==> src/rtl/binary_encoder_queue_pkg.sv <==
// Shared widths, FSM encoding and a population-count helper for the
// binary encoder queue.
package binary_encoder_queue_pkg;

    localparam int IDX_W = 5;
    localparam int N_REQ = 32;
    localparam int CNT_W = 6;

    typedef enum logic {
        ST_IDLE  = 1'b0,
        ST_GRANT = 1'b1
    } state_t;

    // Number of set bits in a request vector; result fits 0..32 in CNT_W bits.
    function automatic logic [CNT_W-1:0] popcount(input logic [N_REQ-1:0] vec);
        logic [CNT_W-1:0] total;
        total = '0;
        for (int i = 0; i < N_REQ; i++) begin
            total = total + CNT_W'(vec[i]);
        end
        return total;
    endfunction

endpackage

==> src/rtl/binary_encoder_queue_priority_pick.sv <==
// Combinational circular priority picker: returns the first set bit of vec
// found scanning from index start upward, wrapping 31 to 0.
module priority_pick
    import binary_encoder_queue_pkg::*;
(
    input  logic [N_REQ-1:0] vec,
    input  logic [IDX_W-1:0] start,
    output logic [IDX_W-1:0] idx,
    output logic             any
);

    // Scan all offsets from start; the first hit wins and later hits are ignored.
    always_comb begin
        logic [IDX_W-1:0] w_pos;
        idx   = '0;
        any   = 1'b0;
        w_pos = '0;
        for (int i = 0; i < N_REQ; i++) begin
            w_pos = start + IDX_W'(i);
            if (!any && vec[w_pos]) begin
                idx = w_pos;
                any = 1'b1;
            end
        end
    end

endmodule

==> src/rtl/binary_encoder_queue.sv <==
// Pending-request queue that hands out one grant at a time as a binary index.
//
//   state    | meaning
//   ---------+-----------------------------------------------------------
//   ST_IDLE  | no grant outstanding; a new grant is issued when E=1 and
//            | something is pending
//   ST_GRANT | O/V held stable until the consumer acks
//
// RR=0 picks the lowest pending index; RR=1 scans from a rotating pointer
// that moves to one past the last acked index.
module binary_encoder_queue
    import binary_encoder_queue_pkg::*;
#(
    parameter int RR = 0
) (
    input  logic             clk,
    input  logic             reset,
    input  logic [N_REQ-1:0] R,
    input  logic             E,
    input  logic             ack,
    output logic [IDX_W-1:0] O,
    output logic             V,
    output logic [CNT_W-1:0] cnt
);

    state_t           r_state;
    logic [N_REQ-1:0] r_pending;
    logic [CNT_W-1:0] r_cnt;
    logic [IDX_W-1:0] r_idx;
    logic             r_valid;
    logic [IDX_W-1:0] r_ptr;

    state_t           w_state_nxt;
    logic [IDX_W-1:0] w_idx_nxt;
    logic             w_valid_nxt;
    logic [IDX_W-1:0] w_ptr_nxt;
    logic [N_REQ-1:0] w_clr;
    logic [N_REQ-1:0] w_pending_nxt;
    logic [IDX_W-1:0] w_start;
    logic [IDX_W-1:0] w_pick_idx;
    logic             w_pick_any;
    logic             w_accept;

    // Pointer only matters in round-robin mode; fixed priority always scans from 0.
    assign w_start = (RR != 0) ? r_ptr : '0;

    priority_pick u_pick (
        .vec   (r_pending),
        .start (w_start),
        .idx   (w_pick_idx),
        .any   (w_pick_any)
    );

    // An ack only counts against a valid grant; a same-cycle request re-arms the bit.
    always_comb begin
        w_accept      = r_valid && ack;
        w_clr         = '0;
        if (w_accept) begin
            w_clr[r_idx] = 1'b1;
        end
        w_pending_nxt = (r_pending & ~w_clr) | R;
    end

    // Next-state and registered grant outputs.
    always_comb begin
        w_state_nxt = r_state;
        w_idx_nxt   = r_idx;
        w_valid_nxt = r_valid;
        w_ptr_nxt   = r_ptr;
        case (r_state)
            ST_IDLE: begin
                w_valid_nxt = 1'b0;
                if (E && w_pick_any) begin
                    w_idx_nxt   = w_pick_idx;
                    w_valid_nxt = 1'b1;
                    w_state_nxt = ST_GRANT;
                end
            end
            ST_GRANT: begin
                if (ack) begin
                    w_valid_nxt = 1'b0;
                    w_state_nxt = ST_IDLE;
                    if (RR != 0) begin
                        w_ptr_nxt = r_idx + IDX_W'(1);
                    end
                end
            end
            default: begin
                w_state_nxt = ST_IDLE;
                w_valid_nxt = 1'b0;
            end
        endcase
    end

    // State register; reset clears everything, including a grant in flight.
    always_ff @(posedge clk or posedge reset) begin
        if (reset) begin
            r_state   <= ST_IDLE;
            r_pending <= '0;
            r_cnt     <= '0;
            r_idx     <= '0;
            r_valid   <= 1'b0;
            r_ptr     <= '0;
        end else begin
            r_state   <= w_state_nxt;
            r_pending <= w_pending_nxt;
            r_cnt     <= popcount(w_pending_nxt);
            r_idx     <= w_idx_nxt;
            r_valid   <= w_valid_nxt;
            r_ptr     <= w_ptr_nxt;
        end
    end

    assign O   = r_idx;
    assign V   = r_valid;
    assign cnt = r_cnt;

endmodule

==> config.mk <==
export PLATFORM = ihp-sg13g2
export DESIGN_NAME = binary_encoder_queue
export DESIGN_NICKNAME = d
export VERILOG_FILES = /design/src/rtl/binary_encoder_queue_pkg.sv /design/src/rtl/binary_encoder_queue_priority_pick.sv /design/src/rtl/binary_encoder_queue.sv
export SDC_FILE = /design/constraint.sdc
export NUM_CORES = 1
export LEC_CHECK = 0
export BUFFER_PORTS_ARGS = -buffer_cell sg13g2_buf_4
export CAP_MARGIN = 15
export CORE_MARGIN = 25
export CORE_UTILIZATION = 40
export CTS_BUF_LIST = sg13g2_buf_16
export DETAILED_ROUTE_END_ITERATION = 8
export PLACE_DENSITY = 0.65
export RECOVER_POWER = 50
export SLEW_MARGIN = 15
export SYNTH_ARGS = -nofsm -noshare
export SYNTH_HDL_FRONTEND = slang
export SYNTH_HIERARCHICAL = 1
export SYNTH_SLANG_ARGS = --single-unit
==> constraint.sdc <==
create_clock -name clk -period 3.3 [get_ports clk]
set_input_delay 0.66 -clock clk [delete_from_list [all_inputs] [get_ports clk]]
set_output_delay 0.66 -clock clk [all_outputs]
set_load 0.01 [all_outputs]
* After elaboration in Yosys (flattened, before gate mapping)
Cells that the tools add are included.
W data, S select, Z words.
** Cells by class
- Add/subtract/negate cells :: 31
- Multiply operators :: 0
- Div/mod/pow operators :: 0
- Magnitude comparators :: 2
- Equal/unequal tests :: 1
- Shift-type cells :: 0
- Muxes and demuxes :: 71
- Bitwise gates (word level) :: 4
- Reduce and logical (&&, ||, !) cells :: 66
** Operators with widths (number)
- $add A6 B1 Y6 :: 26
- $mux W5 :: 16
- $mux W1 :: 37
- $logic_and A1 B1 Y1 :: 34
- $and A32 B32 Y32 :: 1
- $mux W32 :: 1
- $mux W4 :: 8
- $not A32 Y32 :: 1
- $or A32 B32 Y32 :: 1
- $logic_not A1 Y1 :: 31
- $mux W3 :: 4
- $add A5 B1 Y6 :: 1
- $lt A5 B6 Y1 const B :: 1
- $add A4 B1 Y5 :: 1
- $demux W1 S5 :: 1
- $ge A5 B1 Y1 const B :: 1
- $add A3 B1 Y4 :: 1
- $mux W2 :: 2
- $pmux W1 S2 :: 2
- $add A2 B1 Y3 :: 1
- $add A1 B1 Y2 :: 1
- $ne A2 B2 Y1 const B :: 1
- $reduce_and A2 Y1 :: 1
- $not A1 Y1 :: 1
** Storage, ports and cells
- Register bits after elaboration :: 45
- Bits in latches :: 0
- Memory bits (writable) :: 0
- Memory bits (read-only) :: 0
- Input bits :: 36
- Output and inout bits :: 12
- Word-level logic and storage cells :: 180
- Memories kept :: 0

* Depth between registers and ports, before layout
Gate-level depths: netlist of the first run.
- Depth after elaboration :: 97
- Depth in mapped cells :: 21
- Depth with buffers taken out :: 17

* Cells and area by module
Netlist of the first run, hierarchy kept.
** By module, submodules not included
- priority_pick :: times used 1, cells an instance 791, area each 9668.9 µm², sequential area each 0.0 µm²
- binary_encoder_queue :: times used 1, cells an instance 478, area each 6535.2 µm², sequential area each 2204.5 µm²

* Worst setup path after synthesis of the first run
No wires, ideal clock.
- Kind :: input to register
- Start point :: input port ack
- End point :: register r_cnt[4], in the netlist cnt[4]
- Library setup time :: 0.138 ns
- Arrival time :: 2.977 ns
- Setup slack :: 0.185 ns
- Stages :: 17
- Buffers on the path :: 1
- Path through :: nand4_1 > or3_1 > a221oi_1 > buf_2 > or4_1 > nand2_1 > a221oi_1 > o21ai_1 > xnor2_1 > xnor2_1 > xnor2_1 > xor2_1 > xor2_1 > o21ai_1 > a22oi_1 > o21ai_1 > a221oi_1
** On the way
- Word-level cells in the longest chain between the ends :: 36
** RTL lines
- start: declaration :: line binary_encoder_queue.sv:20 : input logic ack,
- $logic_and A1 B1 Y1 (*) :: line binary_encoder_queue.sv:56 : w_accept = r_valid && ack;
- $mux W32 (*) :: line binary_encoder_queue.sv:58 : if (w_accept) begin
- $not A32 Y32 (*) :: line binary_encoder_queue.sv:61 : w_pending_nxt = (r_pending & ~w_clr) | R;
- $and A32 B32 Y32 (*) :: line binary_encoder_queue.sv:61
- $or A32 B32 Y32 (*) :: line binary_encoder_queue.sv:61
- $add A1 B1 Y2 :: line binary_encoder_queue_pkg.sv:19 : total = total + CNT_W'(vec[i]);
- $add A2 B1 Y3 :: line binary_encoder_queue_pkg.sv:19
- $add A3 B1 Y4 :: line binary_encoder_queue_pkg.sv:19
- $add A4 B1 Y5 :: line binary_encoder_queue_pkg.sv:19
- $add A5 B1 Y6 :: line binary_encoder_queue_pkg.sv:19
- $add A6 B1 Y6 (25 in series) :: line binary_encoder_queue_pkg.sv:19
- $add A6 B1 Y6 (*) :: line binary_encoder_queue_pkg.sv:19
- end signal: assignment :: line binary_encoder_queue.sv:107 : r_cnt <= popcount(w_pending_nxt);
- end: declaration :: line binary_encoder_queue.sv:28 : logic [CNT_W-1:0] r_cnt;
Mark *: on every way between the ends. The rest lies on a longest branch, timed or not.
A chain may end at the register's enable or synchronous reset.

* Final worst setup path of the first run
Ends and elaborated chain as after synthesis.

==> results of run 1 <==
-- cells in the mapped netlist, types with 40 or more instances --
library cell / number / area (sq um)
and2_1: 59 / 535.2
nand3_1: 48 / 435.5
mux4_1: 44 / 1677
a22oi_1: 57 / 618.4
inv_1: 67 / 364.7
dfrbpq_1: 45 / 2204
nor2_1: 102 / 740.3
nand2_1: 97 / 704.0
nand2b_1: 40 / 362.9
buf_1: 52 / 377.4
a21oi_1: 87 / 789.3
mux2_1: 90 / 1633
o21ai_1: 78 / 707.6
xnor2_1: 58 / 841.9
-- state kept, by name (all words and copies together), names as in the netlist --
register and count:
r_pending 32, V 1, cnt 6, O 5, r_state 1
-- worst max-delay path by stage --
stage | start | to | slack (ps) | cells past startpoint
floorplan | ack | cnt[4] | 180 | 17
global placement | ack | cnt[3] | -150 | 21
detailed placement | ack | cnt[3] | -260 | 22
CTS | ack | cnt[4] | 10 | 18
global route | ack | cnt[4] | -260 | 20
finish | ack | cnt[4] | -30 | 21
-- metal layers --
metal | GRT usage, % | part of all wire (%) | vias up
Metal5 | 0 | 0.24 | -
Metal1 | - | - | 4910
Metal4 | 0.4479 | 8.5 | 13
Metal3 | 15.14 | 45 | 555
Metal2 | 22.68 | 46 | 4915
-- timing repair --
item,in CTS,in global routing
setup endpoints to repair,3,5
setup buffers,1,12
pin swaps,1,29
hold buffers,0,0
resized for setup,1,15
-- stage by stage --
step	worst slack, ps	util, %	total power, W
final	-28.34	44.68	0.002025
after global routing	-257.9	44.68	0.002109
after CTS	11.99	44.39	0.001984
after detailed placement	-261.5	43.29	0.001404
after global placement	-150.9	43.29	0.001400
after floorplan	184.7	-	0.001270
-- layout make-up --
class | count | area (sq um) | area share, %
Sequential cell | 45 | 2205 | 12.51
Multi-Input combinational cell | 1052 | 12570 | 71.34
Timing Repair Buffer | 212 | 1965 | 11.15
Tie cell | 9 | 65.32 | 0.3707
Clock buffer | 9 | 408.2 | 2.317
Clock inverter | 3 | 16.33 | 0.09267
Inverter | 70 | 390.1 | 2.214
-- where the power goes --
part	internal [W]	switching [W]
registers	0.000741	0.0000289
clock network	0.000399	0.000175
logic	0.000308	0.000373
-- critical path: cells and delay by family --
kind	cells	cell delay (ps)
buffers and inverters	5	490
xor gates and xnor gates	4	610
AOI/OAI and AO/OA	6	730
and+or+nand+nor	6	850
-- cell families (layout without fill, tap and decap cells) --
family	count (synthesis)	after routing
AND/OR/NAND/NOR	559	559
AO/OA/AOI/OAI	289	289
buffers and inverters	171	294
multiplexers	136	136
XOR/XNOR	68	68
flip-flops	45	45
other	1	9
==> reports/results.ini, run 1 <==
[outcome]
outcome=finished, violations left
failed_checks=negative setup slack

[timing]
fin_skew_ps=3.513
relSlewSlack_pct=78.69
hold_viol_final=0
fanout_violations=0
drv_slew=0
final.setup.tns_ps=-28.34
final.setup.worst_slack_ps=-28.34
max_freq_mhz=300.5
whs_ps=333.4
fin_crit_ps=3328
worstMarginPinSlew_ps=534.3
rsz0062_at_grt=true
period_share_pct=100.9
setup_viol=1

[synth]
seq_area_frac_synth_pct=13.60
ys_warn_count=4
syn_inst=1269
synth_flop_cell=dfrbpq_1
syn-cell-area_sq_um=16210
synth_xor_area_share_pct=6.091
ys_ff_latch=45
ys_types=43
muxShareOfSynthArea_pct=20.67
synth-compound-area-share_pct=18.71
synthSimpleGateAreaFrac_pct=31.86
syn_area_per_cell_sq_um=12.77
synth_comb_area_leader=simple AND/OR/NAND/NOR gates

[cts]
cts_max_level=3
clk_latency_ps=160
clockBufferDepth=2
cts_root_buf=buf_16
clock_sinks=45
clkTransAtPathRegs_ps=20
cts-buffers-inserted=9
cts_tree=built

[cells_and_area]
layout-drive-gt1-share_pct=7.143
final_common_cell=buf_1
area_growth_pct=8.733
stdcell_area_sq_um=17620
num-fill-cells=2500
nNetsFinal=1435
layoutNonFillerInstCount=1400
final_cell_mix=buf_1 (147), nor2_1 (101), nand2_1 (95)
antenna_cells=0

[global_routing]
grt_max_degree=65
grt_antenna_before_repair=0
grt_pass1_wl_mm=68.75
grt-ovfl-total=0
grt_pass1_vias=9857
grtUsageTotal_pct=9.364

[critical_path]
rr_endpoint=cnt[4]
setup.worst_path.class=primary input to flip-flop
crit_arrival_ps=3350
crit_path_start_kind=primary input
critPathSlowestCell=xor2_1
required_ps=3320
path_cells=buf_16 > nand3_1 > buf_2 > or4_1 > a221oi_1 > or3_1 > nand2_2 > xnor2_1 > a221oi_1 > o21ai_1 > buf_2 > xnor2_1 > xnor2_1 > xor2_1 > buf_2 > a21oi_2 > buf_1 > or3_1 > nand2_1 > a21oi_1 > a221oi_1
r2r-start=O[4]
crit_fanout=6
reg2reg_depth=21
critPathMaxStageDelay_ps=220
r2r_slack_ps=40
end_kind=flip-flop

[min_path]
min_path_type=flip-flop to flip-flop
whs_endpoint=r_state
hp-start=r_state
worstHoldPathCells=2

[placement]
place_congestion=0.5702
dp_cells=1375
io_buffer_count=47
place_area_sq_um=17070
hpwl_mm=36.93

[floorplan]
placementRows=52
core_area_sq_um=39440
initial_core_util_pct=41.09
die_h_um=251.3
die_w_um=251.3
taps=0
io_pins=48
die_area_sq_um=63140

[routing]
dr.pass1.iters=7
wl_metal4_mm=3.859
vias=10390
wl_metal3_mm=20.63
drc=0
via_per_inst=7.424
wl_per_cell_um=32.59
drt_iter0_drc=1027
metal2Wirelength_mm=21.02
drt-total-wl_mm=45.62
drtAntennaViolNets=0

[power_and_ir_drop]
p_leak_nw=1440
peakVddDrop_mv=3.238
p_per_area_nw_per_um2=114.9

[flow_run]
drv_cap=0

Note: power is estimated with default switching activity, not from simulation.
==> run 2: changes to the inputs <==
- ABC_AREA: not set -> 1
- MAX_ROUTING_LAYER: not set -> Metal4
- PLACE_DENSITY: 0.65 -> 0.66
==> run 2 against run 1 <==
Net effect:
- the run now ends clean
- area after synthesis is 24% lower
- clock skew decreased by 2.3 ps
- register-to-register slack better by 30 ps
- flip-flop and latch count unchanged
- combinational power grew 40%
- wire length shrank 24%
- total power grew 15%
- core utilization up 2.7 points
- sequential share of layout area rose by 3.2 points
- worst setup slack better by 78 ps
- via count fell by 18%
- synthesized cell count shrank 4.5%
- critical endpoint is now cnt[3]
- highest routed layer is now Metal4
==> reports/results.ini, run 2 <==
[cts]
clock_sinks=45
cts_tree=built
cts-buffers-inserted=9
clk_latency_ps=160
cts_max_level=3
cts_root_buf=buf_16
clkTransAtPathRegs_ps=20
clockBufferDepth=2

[routing]
drc=0
drt_iter0_drc=613
drtAntennaViolNets=0
dr.pass1.iters=4
drt-total-wl_mm=34.52
wl_per_cell_um=25.37
vias=8524
via_per_inst=6.263

[floorplan]
placementRows=45
io_pins=48
die_w_um=225.0
die_area_sq_um=50600
die_h_um=225.0
taps=0
initial_core_util_pct=41.31
core_area_sq_um=29640

[critical_path]
reg2reg_depth=28
r2r-start=r_pending[0]
r2r_slack_ps=70
critPathSlowestCell=nor3_2
crit_path_start_kind=primary input
crit_fanout=3
end_kind=flip-flop
required_ps=3340
crit_arrival_ps=3290
startpoint=ack
rr_endpoint=O[0]
critPathMaxStageDelay_ps=160
setup.worst_path.class=primary input to flip-flop
critPathCapture=cnt[3]

[cells_and_area]
final_common_cell=nand2_1
final_cell_mix=nand2_1 (285), nand3_1 (198), inv_1 (154)
regMostFlops=r_pending
area_growth_pct=14.69
utilization_pct=47.38
largest_register_ffs=32
antenna_cells=0
nNetsFinal=1396
layout-drive-gt1-share_pct=14.11

[global_routing]
grtUsagemetal4_pct=0.8147
busiest_layer=Metal2
grtUsageTotal_pct=12.17
grt_max_degree=53
gr-usage-metal2_pct=21.62
grt_antenna_before_repair=0
grt_pass1_wl_mm=51.83
grt-ovfl-total=0
grt_pass1_vias=8000
grtUsagemetal3_pct=13.67

[timing]
worstMarginPinSlew_ps=398.6
relSlewSlack_pct=84.10
fanout_violations=0
final.setup.tns_ps=0
drv_slew=0
setup_viol=0
fin_crit_ps=3251
hold_viol_final=0
rsz0062_at_grt=true
fin_skew_ps=1.238
period_share_pct=98.51
max_freq_mhz=307.6

[synth]
ys_types=37
yosysMostFrequentCell=nand2_1
ys_ff_latch=45
synth-compound-area-share_pct=9.217
syn_area_per_cell_sq_um=10.10
netlist_top_cells_area=nand2_1 (18%), dfrbpq_1 (18%), nand3_1 (15%)
syn_inst=1212
synth_comb_area_leader=simple AND/OR/NAND/NOR gates
synth_common_cells=nand2_1 (312), nand3_1 (198), inv_1 (153)
seq_area_frac_synth_pct=18.01
synth_xor_area_share_pct=5.809
synth_flop_cell=dfrbpq_1
synthDominantCellAreaShare_pct=18.49
ys_warn_count=4
synthSimpleGateAreaFrac_pct=54.94
syn-cell-area_sq_um=12240
synth_top_area_cell=nand2_1
muxShareOfSynthArea_pct=0.4446

[power_and_ir_drop]
p_leak_nw=1014
peakVddDrop_mv=8.016
p_per_area_nw_per_um2=165.8

[min_path]
min_path_type=flip-flop to flip-flop

[placement]
hpwl_mm=28.49
place_congestion=0.7393
io_buffer_count=47

[flow_run]
drv_cap=0

[outcome]
outcome=finished clean

[run 2: how the worst min path moves through the flow]
stage,from,to,slack [ps],depth (start not counted)
floorplan,r_state,r_state,280,2
global placement,r_state,r_state,300,2
detailed placement,r_state,r_state,310,2
CTS,r_state,r_state,310,2
global route,r_state,r_state,330,2
finish,r_state,r_state,310,2
[run 2: cell families (layout without fill, tap and decap cells)]
logic type	Yosys count	in the layout
compound gates	115	115
xor+xnor	49	49
buf+inv	195	338
flops	45	45
mux	3	3
other cells	1	7
simple gates	804	804
[run 2: per-layer routing]
| metal | up-vias | wire (um) |
|---|---|---|
| Metal1 | 4241 | - |
| Metal2 | 3913 | 16600 |
| Metal3 | 370 | 14970 |
| Metal4 | 0 | 2947 |
| Metal5 | - | 0 |
[run 2: final cells by class]
type,count,area (sq um)
flip-flops and latches,45,2210
tie cells,7,50.80
repair buffers,159,1566
inverters,167,959.8
fillers,1961,15600
multi-input cells,971,8831
clock inverters,3,16.33
clock buffers,9,408.2
[run 2: repair_timing]
item                                    in CTS  in global routing
hold buffers                                 0                  0
endpoints found under the setup margin       0                 12
resized for setup                            0                 62
setup buffers                                0                 35
[run 2: critical path, delay by kind of cell]
kind	cells	cell delay, ps
and+or+nand+nor	13	1000
xor gates and xnor gates	7	960
buffers and inverters	6	450
AOI/OAI and AO/OA	2	210
[run 2: per-stage QoR]
stage / cell area, sq um / worst slack (ps) / instances / hold slack (ps) / power (W)
final: 14040 / 49.30 / 1361 / 314.4 / 0.002328
after global routing: 14040 / -150.9 / 1361 / 327.0 / 0.002453
after CTS: 13550 / 107.2 / 1326 / 314.8 / 0.002231
after detailed placement: 13120 / -38.43 / 1314 / 308.5 / 0.001660
after global placement: 13120 / 67.25 / 1314 / 297.6 / 0.001650
after floorplan: 12290 / 258.9 / 1218 / 283.5 / 0.001401
[run 2: where the power goes]
group / internal [W] / switching [W]
registers: 0.000775 / 0.0000283
logic: 0.000349 / 0.000603
clock network: 0.000398 / 0.000173
total: 0.00152 / 0.000803
